[config.mk]
export PLATFORM = asap7
export DESIGN_NAME = uart_cmd_parser
export DESIGN_NICKNAME = d
export VERILOG_FILES = /design/src/rtl/uart_pkg.sv /design/src/rtl/uart_cmd_parser_frame_timer.sv /design/src/rtl/uart_cmd_parser.sv
export SDC_FILE = /design/constraint.sdc
export NUM_CORES = 1
export LEC_CHECK = 0
export BUFFER_PORTS_ARGS = -buffer_cell BUFx2_ASAP7_75t_R
export CAP_MARGIN = 0
export CORE_ASPECT_RATIO = 0.8
export CORE_UTILIZATION = 50
export CORNER = BC
export CTS_CLUSTER_DIAMETER = 15
export DETAILED_ROUTE_END_ITERATION = 6
export GPL_TIMING_DRIVEN = 0
export PLACE_DENSITY_LB_ADDON = 0.05
export SLEW_MARGIN = 10
export SYNTH_ARGS = -nofsm -noshare
export SYNTH_HDL_FRONTEND = slang
export SYNTH_SLANG_ARGS = --single-unit
[constraint.sdc]
# times in ps, capacitances in fF
create_clock -name sclk -period 272 [get_ports sclk]
set_input_delay 54.4 -clock sclk [delete_from_list [all_inputs] [get_ports sclk]]
set_output_delay 54.4 -clock sclk [all_outputs]
set_load 2 [all_outputs]
[src/rtl/uart_pkg.sv]
// uart_pkg: frame constants, state encoding and baud-derived timing shared by the command parser.
package uart_pkg;
  localparam logic [7:0] HDR_BYTE = 8'h55;
  localparam logic [7:0] CMD_WR   = 8'h01;
  localparam logic [7:0] CMD_RD   = 8'h02;
  localparam logic [2:0] S_IDLE = 3'd0;
  localparam logic [2:0] S_CMD  = 3'd1;
  localparam logic [2:0] S_ADR2 = 3'd2;
  localparam logic [2:0] S_ADR1 = 3'd3;
  localparam logic [2:0] S_ADR0 = 3'd4;
  localparam logic [2:0] S_LEN  = 3'd5;
  localparam logic [2:0] S_DATA = 3'd6;
  typedef enum logic [2:0] {
    IDLE = S_IDLE, CMD = S_CMD, ADR2 = S_ADR2, ADR1 = S_ADR1,
    ADR0 = S_ADR0, LEN = S_LEN, DATA = S_DATA
  } state_t;
  localparam int BAUD_END = 5207;
`ifdef SIM
  localparam int TIMEOUT_CYC = 300;
`else
  localparam int TIMEOUT_CYC = 156250;
`endif
  localparam int TMO_W = 18;
endpackage

[src/rtl/uart_cmd_parser_frame_timer.sv]
// frame_timer: inter-byte idle counter; expire flags the cycle the frame has gone stale.
module frame_timer import uart_pkg::*; #(
  parameter int TIMEOUT_CYC = uart_pkg::TIMEOUT_CYC,
  parameter int TMO_W = uart_pkg::TMO_W
) (
  input  logic sclk,
  input  logic s_rst,
  input  logic clr,
  output logic expire
);
  logic [TMO_W-1:0] cnt;
  always_ff @(posedge sclk)
    cnt <= (s_rst || clr) ? '0 : cnt + 1'b1;
  // a byte arriving on the expiry cycle clears the timer and wins
  assign expire = !clr && cnt == TMO_W'(TIMEOUT_CYC - 1);
endmodule

[src/rtl/uart_cmd_parser.sv]
// uart_cmd_parser: parses HDR/CMD/ADDR/LEN(/payload) frames into SDRAM read/write requests.
module uart_cmd_parser import uart_pkg::*; #(
  parameter int TIMEOUT_CYC = uart_pkg::TIMEOUT_CYC,
  parameter int TMO_W = uart_pkg::TMO_W
) (
  input  logic        sclk,
  input  logic        s_rst,
  input  logic [7:0]  rx_data,
  input  logic        po_flag,
  output logic [23:0] cmd_addr,
  output logic [7:0]  cmd_len,
  output logic        rd_trig,
  output logic        wr_trig,
  output logic [7:0]  wr_data,
  output logic        wr_data_vld,
  output logic        wr_done,
  output logic        frame_err,
  output logic        busy
);
  state_t state, state_n;
  logic is_wr, is_wr_n, expire, cmd_ok;
  logic [7:0] cnt, cnt_n, len_n, data_n;
  logic [23:0] addr_n;
  logic rd_n, wr_n, vld_n, done_n, err_n;
  frame_timer #(.TIMEOUT_CYC(TIMEOUT_CYC), .TMO_W(TMO_W)) u_timer (
    .sclk(sclk), .s_rst(s_rst), .clr(po_flag || state == IDLE), .expire(expire)
  );
  assign cmd_ok = rx_data == CMD_WR || rx_data == CMD_RD;
  always_comb begin
    state_n = state;
    is_wr_n = is_wr;
    cnt_n = cnt;
    addr_n = cmd_addr;
    len_n = cmd_len;
    data_n = wr_data;
    rd_n = 1'b0;
    wr_n = 1'b0;
    vld_n = 1'b0;
    done_n = 1'b0;
    err_n = 1'b0;
    if (po_flag) begin
      case (state)
        IDLE: state_n = rx_data == HDR_BYTE ? CMD : IDLE;
        CMD: begin
          is_wr_n = cmd_ok ? rx_data == CMD_WR : is_wr;
          err_n = !cmd_ok;
          state_n = cmd_ok ? ADR2 : IDLE;
        end
        ADR2: begin
          addr_n[23:16] = rx_data;
          state_n = ADR1;
        end
        ADR1: begin
          addr_n[15:8] = rx_data;
          state_n = ADR0;
        end
        ADR0: begin
          addr_n[7:0] = rx_data;
          state_n = LEN;
        end
        LEN: begin
          err_n = rx_data == 8'd0;
          len_n = err_n ? cmd_len : rx_data;
          rd_n = !err_n && !is_wr;
          wr_n = !err_n && is_wr;
          cnt_n = rx_data;
          state_n = wr_n ? DATA : IDLE;
        end
        DATA: begin
          data_n = rx_data;
          vld_n = 1'b1;
          cnt_n = cnt - 1'b1;
          done_n = cnt == 8'd1;
          state_n = done_n ? IDLE : DATA;
        end
        default: state_n = IDLE;
      endcase
    end else if (expire) begin
      err_n = 1'b1;
      state_n = IDLE;
    end
  end
  always_ff @(posedge sclk) begin
    if (s_rst) begin
      state <= IDLE;
      is_wr <= 1'b0;
      cnt <= '0;
      cmd_addr <= '0;
      cmd_len <= '0;
      wr_data <= '0;
      rd_trig <= 1'b0;
      wr_trig <= 1'b0;
      wr_data_vld <= 1'b0;
      wr_done <= 1'b0;
      frame_err <= 1'b0;
      busy <= 1'b0;
    end else begin
      state <= state_n;
      is_wr <= is_wr_n;
      cnt <= cnt_n;
      cmd_addr <= addr_n;
      cmd_len <= len_n;
      wr_data <= data_n;
      rd_trig <= rd_n;
      wr_trig <= wr_n;
      wr_data_vld <= vld_n;
      wr_done <= done_n;
      frame_err <= err_n;
      busy <= state_n != IDLE;
    end
  end
endmodule

==> out/qor.yml, run 1 <==
path_buf_inv: 0
top_layer_used: "M5"
skew_ps: 3.18
cts_tree: "built"
io_buffers: 52
rows: 33
routed_wl_microns: 1070
cts_inserted_buffers: 9
antenna_cells: 0
clock_sinks: 76
drive_gt1_share_pct: 38.0
maxCapViolCount: 0
groute.usage.overall_pct: 9.06
intPower_w: 0.000654
setup_viol: 0
vdd_drop_max_mv: 4.08
gp_congestion: 0.558
nets: 481
syn_nets: 418
synth_ff_type: "DFFHQNx1"
r2r_slack_ps: 32
final_antenna_net_count: 0
worst_slew_pin_slew_ps: 65.8
switching_share_pct: 23.1
syn_avg_cell_area_sq_um: 0.128
status: "complete, no violations"
cp.depth: 5
post_cts.repair.setup_buffers: 0
fmax_mhz: 4170
root_buffer: "BUFx4"
clkPwrFrac_pct: 43.6
fill_cells: 547
wl_m2_microns: 475
grt_pass1_vias: 3424
cts_buffer_depth: 2
rr_worst_depth: 5
area_growth_syn_to_layout_pct: 15.4
die-area_sq_um: 149
cts_resized: 0
hold_depth: 2
start_kind: "register"
die_w_microns: 13.4
wl_m3_microns: 461
drc: 0
cp.required_ps: 313
vias: 3812
design_area_sq_um: 60.1
dp_hpwl_microns: 752
ys_types: 37
placed_area_sq_um: 57.8
dr_wl_m4_microns: 110
hold_viol_final: 0
slowest_stage: "DFFHQNx1"
start_util_pct: 51.5
fin_crit_sh_pct: 88.2
instances_no_fill: 540
ys_ff_latch: 76
powerDensity_nw_per_um2: 14100
critPathCaptureType: "register"
rsz0062_at_grt: "false"
dp.cells: 525
synth_area_sq_um: 52.1
synth_warnings: 1
period_needed_ps: 240
crit_fanout: 7
via_per_inst: 7.06
finalMaxSlewViolations: 0
h-tree-depth: 3
p_switching_w: 0.000196
utilization_pct: 59.5
critPathMaxStageDelay_ps: 52
grt_pass1_wl_microns: 1700
cts_hold_buf: 0
clkSlewWorstSetupHoldPaths_ps: 19
synthCells: 407
async_reset_ff_share_pct: 0
grt_overflow: 0
critPathKind: "register to register"
tns_ps: 0
wire_per_inst_microns: 1.98
path_cells: "OR5x2 -> OR4x2 -> OR5x1 -> XOR2x2 -> AND2x4"
drt_iter0_drc: 72
ios: 57
fp.coreArea_sq_um: 101
cp.arrival_ps: 281
worstSkewPairLatency_ps: 48
power_frac_comb_pct: 6.1
critPathTopFamily: "simple AND/OR/NAND/NOR gates"
leakage_nw: 39.5
firstDrtPassIters: 4
grt_max_degree: 14
total_power_w: 0.000850
dieHeight_microns: 11.1
maxSlewHeadroom_pct: 79.4
p_seq_share_pct: 50.3
seq_area_frac_synth_pct: 42.6
hold_path_class: "primary input to register"
synth_stat cells, types with 4 or more instances:
cell,instances,area share [%]
INVx1,63,5.3
AND4x1,8,1.6
OR3x1,13,2.2
AO21x1,19,3.2
AOI21x1,6,1.3
OR4x2,4,0.90
OAI21x1,8,1.8
OA21x2,6,1.2
BUFx2,25,3.5
AND3x1,17,2.9
OR4x1,8,1.6
AND2x2,18,3.0
NOR2x1,4,0.67
AND5x1,5,1.1
NAND2x1,53,8.9
DFFHQNx1,76,43
OA211x2,39,8.7
layout by cell type (no fill, tap or decap), types with 5 or more instances in the layout:
| master | n |
|---|---|
| AND2x2 | 18 |
| AND3x1 | 17 |
| AND4x1 | 8 |
| AND5x1 | 5 |
| AO21x1 | 19 |
| AOI21x1 | 6 |
| BUFx2 | 77 |
| BUFx4 | 9 |
| DFFHQNx1 | 76 |
| INVx1 | 63 |
| NAND2x1 | 53 |
| OA211x2 | 39 |
| OA21x2 | 6 |
| OAI21x1 | 8 |
| OR3x1 | 13 |
| OR4x1 | 8 |
logic make-up (layout without fill, tap and decap cells):
group / Yosys count / count (layout) / synth area share (%)
compound gates: 91 / 91 / 20.4
buf+inv: 89 / 156 / 8.96
flops: 76 / 76 / 42.6
simple gates: 146 / 146 / 26.6
xor+xnor: 5 / 5 / 1.54
metrics by stage:
stage | worst slack, ps | hold slack, ps
2_1_floorplan | 40.1 | 40.3
6_report | 32.1 | 22.6
3_5_place_dp | 30.8 | 41.9
4_1_cts | 33.7 | 22.8
5_1_grt | 27.8 | 21.6
3_3_place_gp | 30.1 | 41.4
area by class of cell:
| cell class | instances | area (sq um) | area share (%) |
|---|---|---|---|
| tap | 66 | 1.92 | 3.20 |
| clock inverter | 3 | 0.262 | 0.437 |
| sequential | 76 | 22.2 | 36.9 |
| multi-input combinational | 242 | 25.3 | 42.0 |
| timing repair buffer | 52 | 3.79 | 6.31 |
| inverter | 63 | 2.76 | 4.59 |
| clock buffer | 12 | 2.03 | 3.37 |
| buffer | 26 | 1.91 | 3.18 |
sequential cells by signal (all words and copies together) (netlist names):
register,flops
wr_done,1
is_wr,1
rd_trig,1
wr_trig,1
frame_err,1
state,3
busy,1
cmd_addr,24
wr_data,8
u_timer.cnt,18
wr_data_vld,1
cnt,8
cmd_len,8
metal layers:
layer,up-vias,GRT usage [%]
M1,1507,-
M2,2049,23.3
M3,217,15.8
M4,39,3.40
M5,0,1.88
M6,0,0
M7,-,0
worst paths after layout:
| path | startpoint | endpoint |
|---|---|---|
| worst min register to register | is_wr$_SDFFE_PP0P_ | rd_trig$_SDFF_PP0_ |
| worst max-delay path | u_timer.cnt[0]$_SDFF_PP0_ | u_timer.cnt[15]$_SDFF_PP0_ |
| worst max register to register | u_timer.cnt[0]$_SDFF_PP0_ | u_timer.cnt[15]$_SDFF_PP0_ |
| worst min-delay path | s_rst | cnt[4]$_SDFFE_PP0P_ |
power by group through the flow:
stage | clock (W) | combinational, W | sequential [W]
after floorplan | 0 | 0.0000371 | 0.000444
after global placement | 0 | 0.0000513 | 0.000444
after detailed placement | 0 | 0.0000515 | 0.000444
after CTS | 0.000373 | 0.0000517 | 0.000428
after global routing | 0.000384 | 0.0000544 | 0.000428
final | 0.000371 | 0.0000518 | 0.000428
Power figures use the tool's default switching activity.
==> run 2: changes to the inputs <==
--- a/config.mk
+++ b/config.mk
@@ -5,6 +5,7 @@
 export SDC_FILE = /design/constraint.sdc
 export NUM_CORES = 1
 export LEC_CHECK = 0
+export ABC_AREA = 1
 export BUFFER_PORTS_ARGS = -buffer_cell BUFx2_ASAP7_75t_R
 export CAP_MARGIN = 0
 export CORE_ASPECT_RATIO = 0.8
@@ -14,6 +15,7 @@
 export DETAILED_ROUTE_END_ITERATION = 6
 export GPL_TIMING_DRIVEN = 0
 export PLACE_DENSITY_LB_ADDON = 0.05
+export REMOVE_ABC_BUFFERS = 1
 export SLEW_MARGIN = 10
 export SYNTH_ARGS = -nofsm -noshare
 export SYNTH_HDL_FRONTEND = slang
==> run 2 against run 1 <==
Compared with the run above: non-clock buffer count shrank 22; clock skew shrank 0.39 ps; synthesized cell count grew 8.8%; utilization shrank 2.3 points; fmax shrank 1.4%; power shrank 4.7%; count of clock-buffer cells in the layout grew 2; critical path depth grew 2; area after synthesis grew 4.3%; via count shrank 4.7%; clock power shrank 15%; highest routed layer unchanged.
==> out/qor.yml, run 2 <==
crit_fanout: 12  # +5
antenna_cells: 0  # unchanged
total_power_w: 0.000810  # -4.7%
crit_path_start: "state[2]$_SDFF_PP0_"
drive_gt1_share_pct: 31.4  # -6.6 points
regMostFlops: "cmd_addr"
worst_slew_pin_slew_ps: 126  # +60.6 ps
root_buffer: "BUFx4"
h-tree-depth: 3  # unchanged
cts_hold_buf: 0  # unchanged
clock_sinks: 76  # unchanged
tns_ps: 0  # unchanged
via_per_inst: 6.43  # -8.9%
synth_ff_type: "DFFHQNx1"
synth_top_area_share_pct: 40.8  # -1.8 points
final_antenna_net_count: 0  # unchanged
gp_congestion: 0.537  # -3.8%
skew_ps: 2.79  # -0.386 ps
die-area_sq_um: 155  # +3.6%
seq_area_frac_synth_pct: 40.8  # -1.8 points
grt_pass1_vias: 3460  # +1.1%
cts_tree: "built"
io_buffers: 56  # +7.7%
dp_slack_ps: -57.1  # -87.8 ps
largest_reg_flops: 24  # unchanged
largestRegisters: "cmd_addr (24), u_timer.cnt (18)"
layout_commonest_cell: "INVx1"
cts_inserted_buffers: 9  # unchanged
vdd_drop_max_mv: 4.18  # +2.6%
rows: 34  # +3.0%
wire_per_inst_microns: 1.66  # -16%
r2r-start: "state[2]$_SDFF_PP0_"
synth_area_leaders: "DFFHQNx1 41%, NAND2x1 10%, OA211x2 7.1%"
firstDrtPassIters: 3  # -1
start_util_pct: 51.0  # -0.57 points
synth_area_sq_um: 54.3  # +4.3%
hold_viol_final: 0  # unchanged
syn_avg_cell_area_sq_um: 0.123  # -4.2%
fill_cells: 581  # +6.2%
seqCellArea_sq_um: 22.2  # unchanged
worstHoldStart: "s_rst"
period_needed_ps: 243  # +3.33 ps
vias: 3632  # -4.7%
cts_buffer_depth: 2  # unchanged
rsz0062_at_grt: "false"
cp.required_ps: 311  # -2 ps
grt_pass1_wl_microns: 1570  # -7.9%
ys_types: 31  # -16%
groute.usage.overall_pct: 8.01  # -1.1 points
maxCapViolCount: 0  # unchanged
utilization_pct: 57.2  # -2.3 points
powerDensity_nw_per_um2: 13300  # -6.0%
ys_ff_latch: 76  # unchanged
synthCells: 443  # +8.8%
leakage_nw: 38.2  # -3.1%
synth_most_common_cell: "INVx1"
dp_hpwl_microns: 679  # -9.7%
fin_crit_sh_pct: 89.4  # +1.2 points
async_reset_ff_share_pct: 0  # unchanged
worst_slack_ps: 28.7  # -3.33 ps
routed_wl_microns: 940  # -12%
drt_iter0_drc: 81  # +13%
grt_overflow: 0  # unchanged
hold_path_class: "primary input to register"
dieHeight_microns: 11.3  # +1.7%
multi_input_area_sq_um: 26.9  # +6.5%
nets: 503  # +4.6%
clkSlewWorstSetupHoldPaths_ps: 17  # -2 ps
layout_common_cells: "78 x INVx1, 76 x DFFHQNx1, 65 x NAND2x1, 57 x BUFx2, 35 x NOR2x1"
placed_area_sq_um: 59.0  # +2.0%
maxSlewHeadroom_pct: 60.5  # -19 points
status: "complete, no violations"
grt_max_degree: 50  # +36
design_area_sq_um: 60.9  # +1.4%
finalMaxSlewViolations: 0  # unchanged
fp.coreArea_sq_um: 107  # +5.5%
cp.arrival_ps: 282  # about the same
synth_warnings: 1  # unchanged
worstSkewPairLatency_ps: 47  # about the same
area_growth_syn_to_layout_pct: 12.2
ios: 57  # unchanged
drc: 0  # unchanged
yosys.area.top_type: "DFFHQNx1"
synth_common_cells: "79 x INVx1, 76 x DFFHQNx1, 65 x NAND2x1, 35 x NOR2x1, 33 x OA211x2"
start_kind: "register"
critPathKind: "register to register"
die_w_microns: 13.7  # +1.8%
setup_viol: 0  # unchanged
fmax_mhz: 4110  # -1.4%
critPathCaptureType: "register"
==> run 2: cell types whose count changed after synthesis, sizes merged, moves of 7 or more <==
cell   before  now
AND4        8    1
AOI21       6   13
BUF        26   18
INV        63   85
NAND2      53   67
NOR2        4   37
OA21        6   20
OR3        15    2
OR4        12    5
==> run 2: metrics by stage <==
step	hold slack, ps	cells
6_report	25.7	565
5_1_grt	25.2	565
4_1_cts	25.4	565
3_5_place_dp	45.2	549
3_3_place_gp	44.4	549
2_1_floorplan	41.1	425
==> run 2: final cells by class <==
type	count	area share, %
Inverter	85	6.34
Tap cell	68	3.25
Multi-Input combinational cell	264	44.1
Timing Repair Buffer	56	6.70
Sequential cell	76	36.4
Clock buffer	14	2.97
Clock inverter	2	0.239
==> run 2: per-layer routing <==
layer	routed length, microns	vias up	share of wire (%)	global-route usage [%]
M1	-	1510	-	-
M2	424	1919	45	19.0
M3	404	162	43	14.5
M4	77	41	8.2	3.24
M5	33	0	3.5	2.65
M6	0	0	0	0
M7	0	-	0	0
==> run 2: power by group <==
part	switching, W	internal [W]
registers	0.00000467	0.000427
logic	0.0000369	0.0000250
clock network	0.000146	0.000170
total	0.000188	0.000622
==> run 2: kinds of logic (layout without fill, tap and decap cells) <==
group                     Yosys count  count (layout)  share of synthesized area [%]
AOI/OAI and AO/OA                  97              97                           19.2
xor gates and xnor gates            5               5                           1.48
DFF                                76              76                           40.8
and+or+nand+nor                   162             162                           28.9
buffers and inverters             103             157                           9.69
==> run 2: final timing paths <==
kind | endpoint | slack [ps] | cells after the start
max | cnt[0]$_SDFFE_PP0P_ | 29 | 7
min | cnt[4]$_SDFFE_PP0P_ | 26 | 2
max reg2reg | cnt[0]$_SDFFE_PP0P_ | 29 | 7
min reg2reg | rd_trig$_SDFF_PP0_ | 43 | 1
==> run 2: timing repair <==
item / 4_1_cts / 5_1_grt
resized for setup: 1 / 0
endpoints found under the setup margin: 1 / 0
setup buffers: 0 / 0
==> run 2: critical path: stages, from the launching register on <==
cell and delay [ps]:
DFFHQNx1 54, INVx2 21, AND3x1 49, NAND2x2 29
AND2x4 29, INVx4 12, OA21x2 19, OA21x2 16
==> run 3: changes to the inputs <==
--- a/config.mk
+++ b/config.mk
@@ -19,4 +19,6 @@
 export SLEW_MARGIN = 10
 export SYNTH_ARGS = -nofsm -noshare
 export SYNTH_HDL_FRONTEND = slang
+export SYNTH_HIERARCHICAL = 1
+export SYNTH_MINIMUM_KEEP_SIZE = 0
 export SYNTH_SLANG_ARGS = --single-unit
==> run 3 against run 2 <==
Compared with the run above: final area is 5.2% higher; power is 2.0% lower; critical path depth is 7 higher; largest power group unchanged; worst setup slack worse by 14 ps.
==> out/qor.yml, run 3 <==
firstDrtPassIters: 4  # +1
die-area_sq_um: 163  # +5.4%
hold_path_class: "primary input to register"
setup_viol: 0  # unchanged
drive_gt1_share_pct: 36.4  # +5.0 points
layout_common_cells: "84 x INVx1, 75 x DFFHQNx1, 57 x BUFx2, 55 x NAND2x1, 55 x OA21x2"
start_util_pct: 51.1  # +0.097 points
fp.coreArea_sq_um: 113  # +6.3%
synth_warnings: 33  # +32
root_buffer: "BUFx4"
synth_common_cells: "84 x INVx1, 76 x DFFHQNx1, 55 x NAND2x1, 55 x OA21x2, 44 x NOR2x1"
worst_slew_pin_slew_ps: 258  # +131 ps
cts_inserted_buffers: 9  # unchanged
grt_overflow: 0  # unchanged
maxCapViolCount: 0  # unchanged
synth_area_leaders: "DFFHQNx1 38%, OA21x2 9.7%, NAND2x1 8.3%"
powerDensity_nw_per_um2: 12400  # -6.9%
r2r_slack_ps: 15  # -14 ps
placed_area_sq_um: 62.1  # +5.2%
tns_ps: 0  # unchanged
area_growth_syn_to_layout_pct: 10.9
dieHeight_microns: 11.6  # +2.6%
cts_tree: "built"
gp_congestion: 0.536  # about the same
ios: 57  # unchanged
synth_ff_type: "DFFHQNx1"
clkSlewWorstSetupHoldPaths_ps: 19  # about the same
layout_commonest_cell: "INVx1"
grt_max_degree: 49  # -2.0%
wire_per_inst_microns: 1.75  # +5.0%
cts_hold_buf: 0  # unchanged
dp_slack_ps: -11.7  # +45.4 ps
cts_buffer_depth: 2  # unchanged
routed_wl_microns: 1040  # +11%
clock_sinks: 76  # unchanged
seq_area_frac_synth_pct: 38.3  # -2.5 points
design_area_sq_um: 64.1  # +5.2%
synthCells: 474  # +7.0%
vias: 3839  # +5.7%
h-tree-depth: 3  # unchanged
critPathKind: "register to register"
yosys.area.top_type: "DFFHQNx1"
ys_ff_latch: 76  # unchanged
slowest_stage: "DFFHQNx1"
drt_iter0_drc: 66  # -19%
syn_avg_cell_area_sq_um: 0.122  # -0.47%
finalMaxSlewViolations: 0  # unchanged
rsz0062_at_grt: "false"
fmax_mhz: 3890  # -5.3%
grt_pass1_wl_microns: 1720  # +9.9%
rows: 35  # +2.9%
vdd_drop_max_mv: 3.55  # -15%
worst_slack_ps: 15.1  # -13.7 ps
cp_common_cell: "NAND2x1"
antenna_cells: 0  # unchanged
period_needed_ps: 257  # +13.7 ps
largest_reg_flops: 24  # unchanged
nets: 533  # +6.0%
largestRegisters: "cmd_addr (24), u_timer/cnt (18)"
hold_viol_final: 0  # unchanged
die_w_microns: 14.0  # +2.7%
grt_pass1_vias: 3604  # +4.2%
drc: 0  # unchanged
synth_most_common_cell: "INVx1"
critPathTopFamily: "simple AND/OR/NAND/NOR gates"
ys_types: 31  # unchanged
worstSkewPairLatency_ps: 48  # about the same
regMostFlops: "cmd_addr"
maxSlewHeadroom_pct: 19.5  # -41 points
io_buffers: 56  # unchanged
groute.usage.overall_pct: 8.20  # +0.19 points
cp.required_ps: 308  # -3 ps
skew_ps: 3.87  # +1.07 ps
start_kind: "register"
final_antenna_net_count: 0  # unchanged
leakage_nw: 41.9  # +9.5%
synth_top_area_share_pct: 38.3  # -2.5 points
critPathCaptureType: "register"
critPathMaxStageDelay_ps: 50  # -4 ps
synth_area_sq_um: 57.9  # +6.5%
async_reset_ff_share_pct: 0  # unchanged
cp.arrival_ps: 293  # +11 ps
crit_fanout: 5  # -7
path_cells: "INVx2 -> OR3x1 -> NAND2x1 -> INVx1 -> AND3x1 -> AND3x1 -> AND2x2 -> NOR2x1 -> NAND2x1 -> NAND2x1 -> NOR2x1 -> AOI21x1 -> AOI21x1 -> NAND2x1"
status: "complete, no violations"
dp_hpwl_microns: 740  # +8.9%
path_buf_inv: 2  # unchanged
via_per_inst: 6.43  # about the same
fin_crit_sh_pct: 94.5  # +5.0 points
-- run 3: metal layers --
layer | GRT usage (%) | wire length, microns | vias up
M7 | 0 | 0 | -
M6 | 0 | 0 | 0
M5 | 1.97 | 26 | 0
M4 | 2.81 | 94 | 35
M3 | 14.6 | 448 | 181
M2 | 20.9 | 473 | 2034
M1 | - | - | 1589
-- run 3: layout make-up --
class | count | area [sq um]
Clock buffer | 13 | 1.78
Sequential cell | 76 | 22.2
Tap cell | 70 | 2.04
Clock inverter | 3 | 0.292
Fill cell | 651 | 49.1
Multi-Input combinational cell | 288 | 29.6
Inverter | 91 | 4.14
Timing Repair Buffer | 56 | 4.08
-- run 3: through the flow --
stage               utilization (%)  instances  hold WS (ps)  power [W]
global placement               54.8        581          39.7   0.000474
floorplan                         -        455          37.8   0.000458
finish                         56.6        597          25.5   0.000794
detailed placement             54.8        581          40.3   0.000474
CTS                            56.6        597          26.3   0.000797
global route                   56.6        597          25.7   0.000811
-- run 3: timing repair --
| item | 4_1_cts | 5_1_grt |
|---|---|---|
| resized for setup | 0 | 1 |
| setup endpoints to repair | 0 | 1 |
| setup buffers | 0 | 0 |
-- run 3: logic make-up (layout without fill, tap and decap cells) --
kind of cell	after synthesis	after routing	synth area share, %
simple gates	164	164	27.9
compound gates	120	120	22.2
buf+inv	110	163	10.5
xor+xnor	4	4	1.11
flops	76	76	38.3
-- run 3: worst paths after layout --
path                                   start                          to  cells past startpoint
setup / recovery         state[1]$_SDFF_PP0_             busy$_SDFF_PP0_                     14
hold / removal                         s_rst         cnt[4]$_SDFFE_PP0P_                      2
setup reg to reg         state[1]$_SDFF_PP0_             busy$_SDFF_PP0_                     14
hold reg to reg   u_timer/cnt[10]$_SDFF_PP0_  u_timer/cnt[10]$_SDFF_PP0_                      1
-- run 3: power by group --
group | internal [W] | switching, W
registers | 0.000419 | 0.0000000911
clock network | 0.000174 | 0.000162
logic | 0.0000150 | 0.0000237
-- run 3: worst reg2reg max path, stage by stage, from the launching register on --
cell and delay [ps]:
DFFHQNx1 50, INVx2 15, OR3x1 29, NAND2x1 14
INVx1 7, AND3x1 12, AND3x1 11, AND2x2 14
NOR2x1 18, NAND2x1 11, NAND2x1 12, NOR2x1 11
AOI21x1 14, AOI21x1 11, NAND2x1 16
